File: config.mk
export PLATFORM = asap7
export DESIGN_NAME = mem_port_arbiter
export DESIGN_NICKNAME = d
export VERILOG_FILES = /design/src/rtl/mem_port_arbiter.sv
export SDC_FILE = /design/constraint.sdc
export NUM_CORES = 1
export LEC_CHECK = 0
export BUFFER_PORTS_ARGS = -buffer_cell BUFx2_ASAP7_75t_R
export CAP_MARGIN = 20
export CORE_MARGIN = 2.5
export CORE_UTILIZATION = 45
export CORNER = BC
export CTS_CLUSTER_SIZE = 10
export DETAILED_ROUTE_END_ITERATION = 6
export GPL_ROUTABILITY_DRIVEN = 0
export GPL_TIMING_DRIVEN = 0
export PLACE_DENSITY = 0.87
export SYNTH_ARGS = -nofsm -noshare
export SYNTH_HDL_FRONTEND = slang
export SYNTH_SLANG_ARGS = --single-unit
File: constraint.sdc
# times in ps, capacitances in fF
create_clock -name clk -period 485 [get_ports clk]
set_input_delay 48.5 -clock clk [delete_from_list [all_inputs] [get_ports clk]]
set_output_delay 48.5 -clock clk [all_outputs]
set_load 10 [all_outputs]
File: src/rtl/mem_port_arbiter.sv
// mem_port_arbiter
//   Shares the single-ported unified I/D memory of the multicycle MIPS core
//   between the core and a debug/program-loader port. One transaction at a
//   time: grant (round-robin on ties), a fixed WAIT_CYCLES memory access,
//   then a one-cycle done pulse to the owner. Misaligned addresses skip the
//   memory and complete immediately with err set.
// Ports:
//   clk, rst            clock, synchronous active-high reset
//   c_* / d_*           core / debug request channels (req, we, addr, wdata
//                       in; rdata, done, err out)
//   m_*                 memory macro interface (all outputs registered)
//   busy                high in ACCESS and DONE
//   owner               current or most recent grantee (0 core, 1 debug)
module mem_port_arbiter #(
  parameter int AW          = 32,
  parameter int DW          = 32,
  parameter int WAIT_CYCLES = 2
) (
  input  logic          clk,
  input  logic          rst,
  input  logic          c_req,
  input  logic          c_we,
  input  logic [AW-1:0] c_addr,
  input  logic [DW-1:0] c_wdata,
  output logic [DW-1:0] c_rdata,
  output logic          c_done,
  output logic          c_err,
  input  logic          d_req,
  input  logic          d_we,
  input  logic [AW-1:0] d_addr,
  input  logic [DW-1:0] d_wdata,
  output logic [DW-1:0] d_rdata,
  output logic          d_done,
  output logic          d_err,
  output logic          m_en,
  output logic          m_we,
  output logic [AW-1:0] m_addr,
  output logic [DW-1:0] m_wdata,
  input  logic [DW-1:0] m_rdata,
  output logic          busy,
  output logic          owner
);

  localparam int CW = (WAIT_CYCLES > 1) ? $clog2(WAIT_CYCLES) : 1;

  typedef enum logic [1:0] {IDLE, ACCESS, DONE} state_t;

  state_t        state;
  logic [CW-1:0] cnt;
  logic          last_grant;

  // Grant decision and selected fields. These feed registers only, so no
  // combinational path exists from any req to the m_* outputs.
  logic          any_req;
  logic          pick;
  logic          g_we;
  logic [AW-1:0] g_addr;
  logic [DW-1:0] g_wdata;

  always_comb begin
    any_req = c_req | d_req;
    pick    = (c_req && d_req) ? ~last_grant : d_req;
    g_we    = pick ? d_we    : c_we;
    g_addr  = pick ? d_addr  : c_addr;
    g_wdata = pick ? d_wdata : c_wdata;
  end

  always_ff @(posedge clk) begin
    if (rst) begin
      state      <= IDLE;
      cnt        <= '0;
      last_grant <= 1'b1;   // core wins the first tie
      owner      <= 1'b0;
      busy       <= 1'b0;
      m_en       <= 1'b0;
      m_we       <= 1'b0;
      m_addr     <= '0;
      m_wdata    <= '0;
      c_rdata    <= '0;
      d_rdata    <= '0;
      c_done     <= 1'b0;
      d_done     <= 1'b0;
      c_err      <= 1'b0;
      d_err      <= 1'b0;
    end else begin
      // done/err are single-cycle pulses
      c_done <= 1'b0;
      d_done <= 1'b0;
      c_err  <= 1'b0;
      d_err  <= 1'b0;
      case (state)
        IDLE: begin
          if (any_req) begin
            owner      <= pick;
            last_grant <= pick;
            busy       <= 1'b1;
            if (g_addr[1:0] != 2'b00) begin
              // misaligned: no memory access, report straight away
              state <= DONE;
              if (pick) begin
                d_done <= 1'b1;
                d_err  <= 1'b1;
              end else begin
                c_done <= 1'b1;
                c_err  <= 1'b1;
              end
            end else begin
              state   <= ACCESS;
              cnt     <= '0;
              m_en    <= 1'b1;
              m_we    <= g_we;
              m_addr  <= g_addr;
              m_wdata <= g_wdata;
            end
          end
        end
        ACCESS: begin
          if (cnt == CW'(WAIT_CYCLES - 1)) begin
            state <= DONE;
            m_en  <= 1'b0;
            m_we  <= 1'b0;
            if (owner) begin
              d_done <= 1'b1;
              if (!m_we) d_rdata <= m_rdata;
            end else begin
              c_done <= 1'b1;
              if (!m_we) c_rdata <= m_rdata;
            end
          end else begin
            cnt <= cnt + 1'b1;
          end
        end
        DONE: begin
          state <= IDLE;
          busy  <= 1'b0;
        end
        default: state <= IDLE;
      endcase
    end
  end

endmodule

==> impl_metrics.csv, run 1 <==
group,metric,value,unit
sta,slew_viol_final,0,
drt,drtIter0Drc,190,
flow_run,cap_violations,0,
pwr,p_comb_share,25.3,%
min_path,whs_endpoint,"c_rdata[29]",
setup_path,reg2reg_depth,7,
sta,fin_crit,220,ps
sta,fin_crit_sh,45.3,%
setup_path,rrSetupSlack,265,ps
sta,slew_headroom,85.5,%
min_path,hold_path.class,"in2reg",
cells_and_area,diodes,0,
yosys,syn_avg_cell_area,0.123,um2
global_routing,grt_pass1_wl,4.03,mm
setup_path,timing.rr.start,"state[1]",
place,hpwl,2.33,mm
pwr,power,1.31,mW
place,portBuffers,301,
clocking,cts_root_buf,"BUFx4",
global_routing,overflow,0,
sta,whs,6.49,ps
setup_path,path_max_fanout,10,
drt,drc,0,
global_routing,grt_max_degree,17,
pwr,intPower,891,uW
clocking,cts_setup_buffers,0,
setup_path,timing.rr.end,"d_rdata[9]",
floorplan,core_region_area,201,um2
drt,wl_m3,1.07,mm
cells_and_area,final_common_cell,"BUFx2",
setup_path,start_kind,"flop",
pwr,p_switching,420,uW
yosys,synth_area,92.8,um2
setup_path,worst-setup-path-type,"reg2reg",
clocking,clk_latency,61,ps
floorplan,start_util,46.2,%
sta,worst_pin_slew,46.3,ps
clocking,postCtsHoldBufs,1,
run_status,status,"finished clean",
cells_and_area,drive_above_1_share,59.9,%
sta,finClkSkew,3.36,ps
cells_and_area,area.sequential,40.8,um2
drt,first_pass_iters,4,
clocking,cts_max_level,4,
pwr,p_leak,84.4,nW
setup_path,arrival,272,ps
pwr,peakVddDrop,0.00298,V
sta,timing.fmax,4550,MHz
yosys,synthDistinctLibCells,22,
min_path,min_path_cells,2,
floorplan,ios,302,
cells_and_area,area_growth_syn_to_layout,34.0,%
pwr,switching_share,32.0,%
drt,wl,2.81,mm
clocking,clock_sinks,140,
yosys,ys_ff_latch,140,
setup_path,crit_slowest_cell,"DFFHQNx1",
drt,wl_m2,947,um
floorplan,die_x,19.4,um
setup_path,worstPathRequired,538,ps
yosys,synth_seq_area_share,44.0,%
clocking,cts_buffers,17,
drt,routedWlPerCell,2.35,um
drt,ant_nets,0,
clocking,cts_tree,"done",
sta,tns,0,ps
floorplan,dieArea,375,um2
setup_path,crit_path_cell_trace,"INVx1 -> OR3x1 -> OR3x1 -> BUFx3 -> BUFx3 -> NAND2x1 -> OA211x2",
sta,grt_setup_unrepaired,"false",
sta,setup_viol_count_final,0,
pwr,power.clock.fraction,36.9,%
min_path,min-delay-start,"m_rdata[29]",
yosys,yosys_warnings,1,
cells_and_area,n_fill_cell,1088,
cells_and_area,multiInputGateArea,40.9,um2
clocking,clk_pin_slew,14,ps
clocking,cts_resized,0,
sta,hold_violations,0,
cells_and_area,mostFrequentLayoutCells,"BUFx2 (345), INVx1 (142), DFFHQNx1 (140)",
pwr,pwr-share-seq,37.8,%
global_routing,grt_pass1_vias,7316,
yosys,synthesis.nets,923,
clocking,cts_max_path_buffers,2,
pwr,p_per_area,10600,mW/mm2
drt,vias,7801,
cells_and_area,finalNetCount,1244,
setup_path,slowest_delay,55,ps
yosys,synth_cells,757,
global_routing,track_usage,8.68,%
floorplan,core.rowCount,52,
floorplan,fp.dieH,19.4,um
drt,viasPerCell,6.53,
setup_path,worstSetupEndpointType,"flop",
drt,m4_wirelength,536,um
-- registers in the layout, summed over array words and instances, names as in the netlist, 2 cells and up --
signal / flops
c_rdata: 32
m_addr: 32
state: 2
m_wdata: 32
d_rdata: 32
-- power by group through the flow --
stage          logic, mW  clock network, mW  registers [mW]
2_1_floorplan      0.248                  0           0.509
3_3_place_gp       0.331                  0           0.510
3_5_place_dp       0.332                  0           0.510
4_1_cts            0.333              0.488           0.496
5_1_grt            0.343              0.502           0.497
6_report           0.331              0.484           0.496
-- cell usage after synthesis (all sizes together) --
cell	number	area share, %
OAI21	3	0.38
AOI21	1	0.13
AND2	127	12
AND3	7	0.66
NAND2	64	6.0
OA21	3	0.33
AO22	1	0.14
NOR2	4	0.38
AND4	1	0.11
AO21	3	0.28
AO32	5	0.63
OR2	2	0.19
AO221	1	0.16
OA211	129	16
BUF	58	5.2
DFFHQN	140	44
INV	142	6.7
OR3	65	6.1
AO211	1	0.25
-- final cells by class --
cell class / instances / share of cell area (%)
buffer: 58 / 3.91
clock buffer: 20 / 3.44
clock inverter: 12 / 1.75
inverter: 142 / 5.00
multi-input combinational: 417 / 32.9
sequential: 140 / 32.9
tap: 104 / 2.44
timing repair buffer: 302 / 17.7
-- worst max-delay path, delay by kind of cell (launching register included) --
family | cells | cell delay (ps)
buffers and inverters | 3 | 66
AND/OR/NAND/NOR | 3 | 63
flip-flops | 1 | 55
AO/OA/AOI/OAI | 1 | 20
-- stage by stage --
stage	cells	util, %	cell area [um2]	setup WS, ps
6_report	1195	61.8	124	265
3_3_place_gp	1162	58.6	118	256
5_1_grt	1195	61.8	124	260
4_1_cts	1195	61.8	124	269
3_5_place_dp	1162	58.6	118	256
2_1_floorplan	757	-	92.8	282
-- logic make-up after synthesis --
kind of cell	count (synthesis)	synth area share (%)
buffers and inverters	200	11.9
AOI/OAI and AO/OA	147	18.5
DFF	140	44.0
and+or+nand+nor	270	25.5
-- how the worst max path moves through the flow --
stage,from,end,depth (start not counted)
5_1_grt,state[1],c_rdata[12],7
2_1_floorplan,state[1],c_rdata[0],7
4_1_cts,state[1],d_rdata[9],7
3_3_place_gp,d_addr[1],m_wdata[7],8
6_report,state[1],d_rdata[9],7
3_5_place_dp,d_addr[1],m_wdata[7],8
-- per-layer routing --
metal	track usage (%)	share of wire (%)	vias to the layer above
M6	0	0	0
M4	7.86	19	166
M3	14.5	38	602
M5	4.53	9.1	0
M1	-	-	3088
M7	0	0	-
M2	16.5	34	3945
Power figures use the tool's default switching activity.
==> inputs of run 2 (changes only) <==
PLACE_DENSITY = 0.9   (was 0.87)
clock period = 190 ps   (was 485 ps; I/O delays follow)
==> run 2 against run 1 <==
Net effect: the run now ends with negative setup slack unresolved; register-to-register slack lost 270 ps; hold slack lost 5.3 ps; clock power grew 140%; sequential cell count is the same; worst setup slack lost 270 ps; clock-buffer cell count is the same; combinational power grew to 2.8 times the previous value; clock skew grew 1.1 ps; critical path depth is the same; first-iteration DRC count grew 14%.
==> impl_metrics.csv, run 2 (synthesized netlist as in run 1, its figures left out) <==
group,metric,value,unit
drt,viasPerCell,6.58,
setup_path,arrival,245,ps
clocking,clk_latency,63,ps
cells_and_area,mostFrequentLayoutCells,"BUFx2 (426), INVx1 (141), DFFHQNx1 (139)",
place,portBuffers,301,
cells_and_area,diodes,0,
cells_and_area,drive_above_1_share,64.2,%
floorplan,core_region_area,201,um2
drt,drc,0,
drt,routedWlPerCell,2.42,um
setup_path,path_max_fanout,8,
global_routing,grt_pass1_wl,4.48,mm
clocking,cts_tree,"done",
place,hpwl,2.36,mm
floorplan,core.rowCount,52,
sta,finClkSkew,4.50,ps
drt,wl,3.15,mm
floorplan,dieArea,375,um2
drt,drtIter0Drc,217,
drt,wl_m3,1.34,mm
floorplan,start_util,46.2,%
global_routing,grt_pass1_vias,8074,
drt,ant_nets,0,
run_status,status,"finished, violations left",
run_status,violations,"negative setup slack",
sta,fin_crit_sh,101,%
global_routing,track_usage,9.60,%
place,numPlacedInstances,1162,
sta,hold_violations,0,
cells_and_area,final_common_cell,"BUFx2",
sta,grt_setup_unrepaired,"true",
drt,vias,8570,
cells_and_area,finalNetCount,1352,
pwr,p_per_area,25000,mW/mm2
clocking,cts_buffers,17,
sta,setup_viol_count_final,11,
global_routing,grt_max_degree,17,
floorplan,die_x,19.4,um
clocking,clk_pin_slew,13,ps
place,dpl_cell_area,118,um2
floorplan,fp.dieH,19.4,um
sta,timing.fmax,5220,MHz
cells_and_area,final_area,134,um2
clocking,cts_root_buf,"BUFx4",
flow_run,cap_violations,0,
pwr,peakVddDrop,0.00776,V
setup_path,reg2reg_depth,7,
sta,slew_viol_final,0,
pwr,p_leak,95.2,nW
cells_and_area,area_growth_syn_to_layout,44.4,%
sta,fin_ws,-1.61,ps
setup_path,start_kind,"flop",
sta,worst_pin_slew,46.4,ps
drt,wl_m2,949,um
setup_path,timing.rr.end,"d_rdata[12]",
cells_and_area,utilization,66.7,%
sta,fin_crit,192,ps
sta,slew_headroom,85.5,%
clocking,clock_sinks,140,
clocking,cts_max_level,4,
clocking,cts_max_path_buffers,2,
setup_path,timing.rr.start,"state[1]",
cells_and_area,final_cells,1303,
floorplan,ios,302,
setup_path,worst-setup-path-type,"reg2reg",
setup_path,worstSetupEndpointType,"flop",
min_path,min_path_cells,4,
place,dp_slack,-15.9,ps
drt,first_pass_iters,4,
min_path,min-delay-start,"rst",
cells_and_area,n_fill_cell,907,
drt,m4_wirelength,582,um
setup_path,worstPathRequired,243,ps
setup_path,rrSetupSlack,-2,ps
min_path,whs_endpoint,"last_grant",
min_path,hold_path.class,"in2reg",
global_routing,overflow,0,
[run 2: cell types whose count changed in the layout (fill, tap and decap cells not counted), sizes merged]
cell / before / now
INV: 150 / 153
BUF: 380 / 488
CKINVDC: 4 / 1
[run 2: cell type report]
type,count,area (um2),area share (%)
clock inverters,12,1.47,1.10
plain buffers,58,6.81,5.08
clock buffers,20,3.95,2.95
inverters,142,6.23,4.65
repair buffers,410,30.4,22.7
multi-input cells,417,41.2,30.8
flip-flops and latches,140,40.8,30.5
well taps,104,3.03,2.26
[run 2: power breakdown]
| part | internal (mW) | switching, mW |
|---|---|---|
| registers | 1.24 | 0.0298 |
| clock network | 0.630 | 0.515 |
| logic | 0.409 | 0.526 |
| total | 2.28 | 1.07 |
[run 2: how the worst max path moves through the flow]
| stage | start | to | slack, ps | cells past startpoint |
|---|---|---|---|---|
| finish | state[1] | d_rdata[12] | -2 | 7 |
| global route | state[1] | d_rdata[7] | -6 | 7 |
| CTS | last_grant | m_wdata[24] | -0.1 | 6 |
| detailed placement | state[0] | m_addr[10] | -16 | 8 |
| global placement | state[0] | m_addr[28] | -15 | 8 |
| floorplan | state[0] | m_addr[10] | -1 | 8 |
[run 2: worst max-delay path: stages (launching register included)]
cell and delay, ps:
DFFHQNx2 49, INVx2 10, OR3x1 28, OR3x1 24, BUFx6f 18, BUFx12f 18, NAND2x1 8, OA211x2 21
[run 2: routing by layer]
| metal | up-vias | part of all wire (%) | GRT usage (%) |
|---|---|---|---|
| M7 | - | 0 | 0 |
| M6 | 0 | 0 | 0 |
| M5 | 4 | 8.8 | 4.76 |
| M4 | 178 | 18 | 8.28 |
| M3 | 736 | 43 | 17.6 |
| M2 | 4348 | 30 | 17.0 |
| M1 | 3304 | - | - |
[run 2: timing repair]
action                                  4_1_cts  5_1_grt
hold buffers                                 95        0
gates resized for setup                      15       26
cloned                                        2        1
setup buffers                                 9        2
hold endpoints to repair                     69        0
pin swaps                                     2        8
endpoints found under the setup margin      119      119
[run 2: metrics by stage]
step | TNS [ps] | hold slack [ps] | power (mW)
after global routing | -271 | 0.0458 | 3.42
final | -5.96 | 1.22 | 3.35
after detailed placement | -1360 | 31.7 | 2.15
after floorplan | -50.7 | 13.7 | 1.93
after CTS | -0.143 | 0.192 | 3.34
after global placement | -1228 | 31.6 | 2.15
==> inputs of run 3 (changes only) <==
PLACE_DENSITY = 0.83   (was 0.9)
==> run 3 against run 2 <==
Net effect: the run still ends with negative setup slack unresolved; sequential share of layout area decreased by 0.47 points; maximum frequency decreased by 0.36%; register-to-register slack about the same; total power increased by 2.0%; sequential power about the same; sequential cell count unchanged; via count decreased by 2.2%; clock power increased by 6%; non-clock buffer count increased by 6; first-iteration DRC count increased by 5.1%.
==> impl_metrics.csv, run 3 (synthesized netlist as in run 1, its figures left out) <==
group,metric,value,unit
sta,slew_headroom,85.9,%
setup_path,path_max_fanout,7,
clocking,cts_max_path_buffers,2,
pwr,peakVddDrop,0.00739,V
drt,ant_nets,0,
sta,worst_pin_slew,45.2,ps
sta,tns,-41.4,ps
clocking,clk_pin_slew,13,ps
setup_path,worstSetupEndpointType,"flop",
pwr,p_leak,97.5,nW
sta,finClkSkew,3.57,ps
drt,dr.max_layer_used,"M5",
drt,vias,8381,
global_routing,track_usage,9.43,%
drt,m4_wirelength,569,um
sta,fin_crit_sh,101,%
floorplan,core.rowCount,52,
flow_run,cap_violations,0,
drt,routedWlPerCell,2.37,um
cells_and_area,area_growth_syn_to_layout,46.7,%
floorplan,die_x,19.4,um
clocking,clock_sinks,140,
clocking,cts_tree,"done",
drt,viasPerCell,6.40,
pwr,p_comb_share,27.5,%
global_routing,grt_pass1_vias,7942,
floorplan,ios,302,
clocking,clk_latency,61,ps
pwr,p_switching,1.10,mW
sta,grt_setup_unrepaired,"true",
global_routing,grt_pass1_wl,4.37,mm
floorplan,core_region_area,201,um2
min_path,hold_path.class,"in2reg",
drt,first_pass_iters,4,
sta,timing.fmax,5200,MHz
drt,drtIter0Drc,228,
pwr,intPower,2.31,mW
cells_and_area,diodes,0,
setup_path,start_kind,"flop",
floorplan,start_util,46.2,%
sta,whs,2.25,ps
place,numPlacedInstances,1162,
cells_and_area,finalNetCount,1358,
cells_and_area,n_fill_cell,962,
sta,fin_ws,-2.30,ps
place,dpl_cell_area,118,um2
pwr,power.clock.fraction,35.4,%
cells_and_area,utilization,67.7,%
clocking,cts_root_buf,"BUFx4",
pwr,p_per_area,25100,mW/mm2
cells_and_area,area.sequential,40.8,um2
cells_and_area,final_common_cell,"BUFx2",
clocking,cts_max_level,4,
drt,drc,0,
floorplan,fp.dieH,19.4,um
cells_and_area,final_cells,1309,
setup_path,arrival,246,ps
run_status,status,"finished, violations left",
cells_and_area,drive_above_1_share,64.6,%
place,hpwl,2.36,mm
pwr,switching_share,32.3,%
run_status,violations,"negative setup slack",
setup_path,worstPathRequired,244,ps
cells_and_area,mostFrequentLayoutCells,"BUFx2 (428), INVx1 (141), DFFHQNx1 (139)",
drt,wl,3.10,mm
place,portBuffers,301,
clocking,cts_buffers,17,
sta,setup_viol_count_final,48,
sta,slew_viol_final,0,
sta,hold_violations,0,
sta,fin_crit,192,ps
setup_path,worst-setup-path-type,"reg2reg",
pwr,pwr-share-seq,37.1,%
drt,wl_m3,1.32,mm
cells_and_area,final_area,136,um2
cells_and_area,multiInputGateArea,41.4,um2
floorplan,dieArea,375,um2
drt,wl_m2,974,um
global_routing,overflow,0,
global_routing,grt_max_degree,17,
-- run 3: changes by cell type in the layout (fill, tap and decap cells not counted), sizes merged --
cell and delta:
INV -3, CKINVDC +4, BUF +5
-- run 3: through the flow --
step	setup slack [ps]	power, mW
finish	-2.30	3.41
global route	-7.68	3.49
CTS	-0.501	3.41
detailed placement	-15.2	2.15
global placement	-14.3	2.15
floorplan	-1.09	1.93
-- run 3: power groups by stage --
stage	clock, mW	sequential, mW	combinational (mW)
detailed placement	0	1.30	0.849
global route	1.25	1.27	0.969
floorplan	0	1.30	0.634
CTS	1.22	1.27	0.922
global placement	0	1.30	0.846
finish	1.21	1.27	0.938
-- run 3: worst max-delay path: stages (launching register included) --
cell	delay (ps)
DFFHQNx2	51
INVx2	11
OR3x1	26
OR3x1	26
BUFx6f	20
BUFx6f	18
NAND2x2	8
OA211x2	20
-- run 3: area by class of cell --
type | count | share of cell area [%]
plain buffers | 58 | 4.99
clock buffers | 19 | 2.97
clock inverters | 13 | 1.84
inverters | 142 | 4.58
multi-input cells | 417 | 30.4
flip-flops and latches | 140 | 30.0
well taps | 104 | 2.23
repair buffers | 416 | 22.9
-- run 3: path summary, 6_finish.rpt --
kind	start	endpoint	slack, ps	cells after the start
hold / removal	c_addr[0]	c_err	2	4
hold reg to reg	m_addr[0]	m_addr[0]	41	2
setup reg to reg	state[1]	c_rdata[0]	-2	7
setup / recovery	state[1]	c_rdata[0]	-2	7
-- run 3: per-layer routing --
layer  track usage, %  vias up
M1                  -     3316
M2               17.3     4245
M3               16.9      658
M4               8.08      162
M5               4.44        0
M6                  0        0
M7                  0        -
-- run 3: what timing repair did --
action,in CTS,in global routing
setup buffers,8,6
hold endpoints to repair,69,13
pin swaps,2,13
hold buffers,87,7
setup endpoints to repair,116,124
gates cloned,1,6
gates resized for setup,18,34
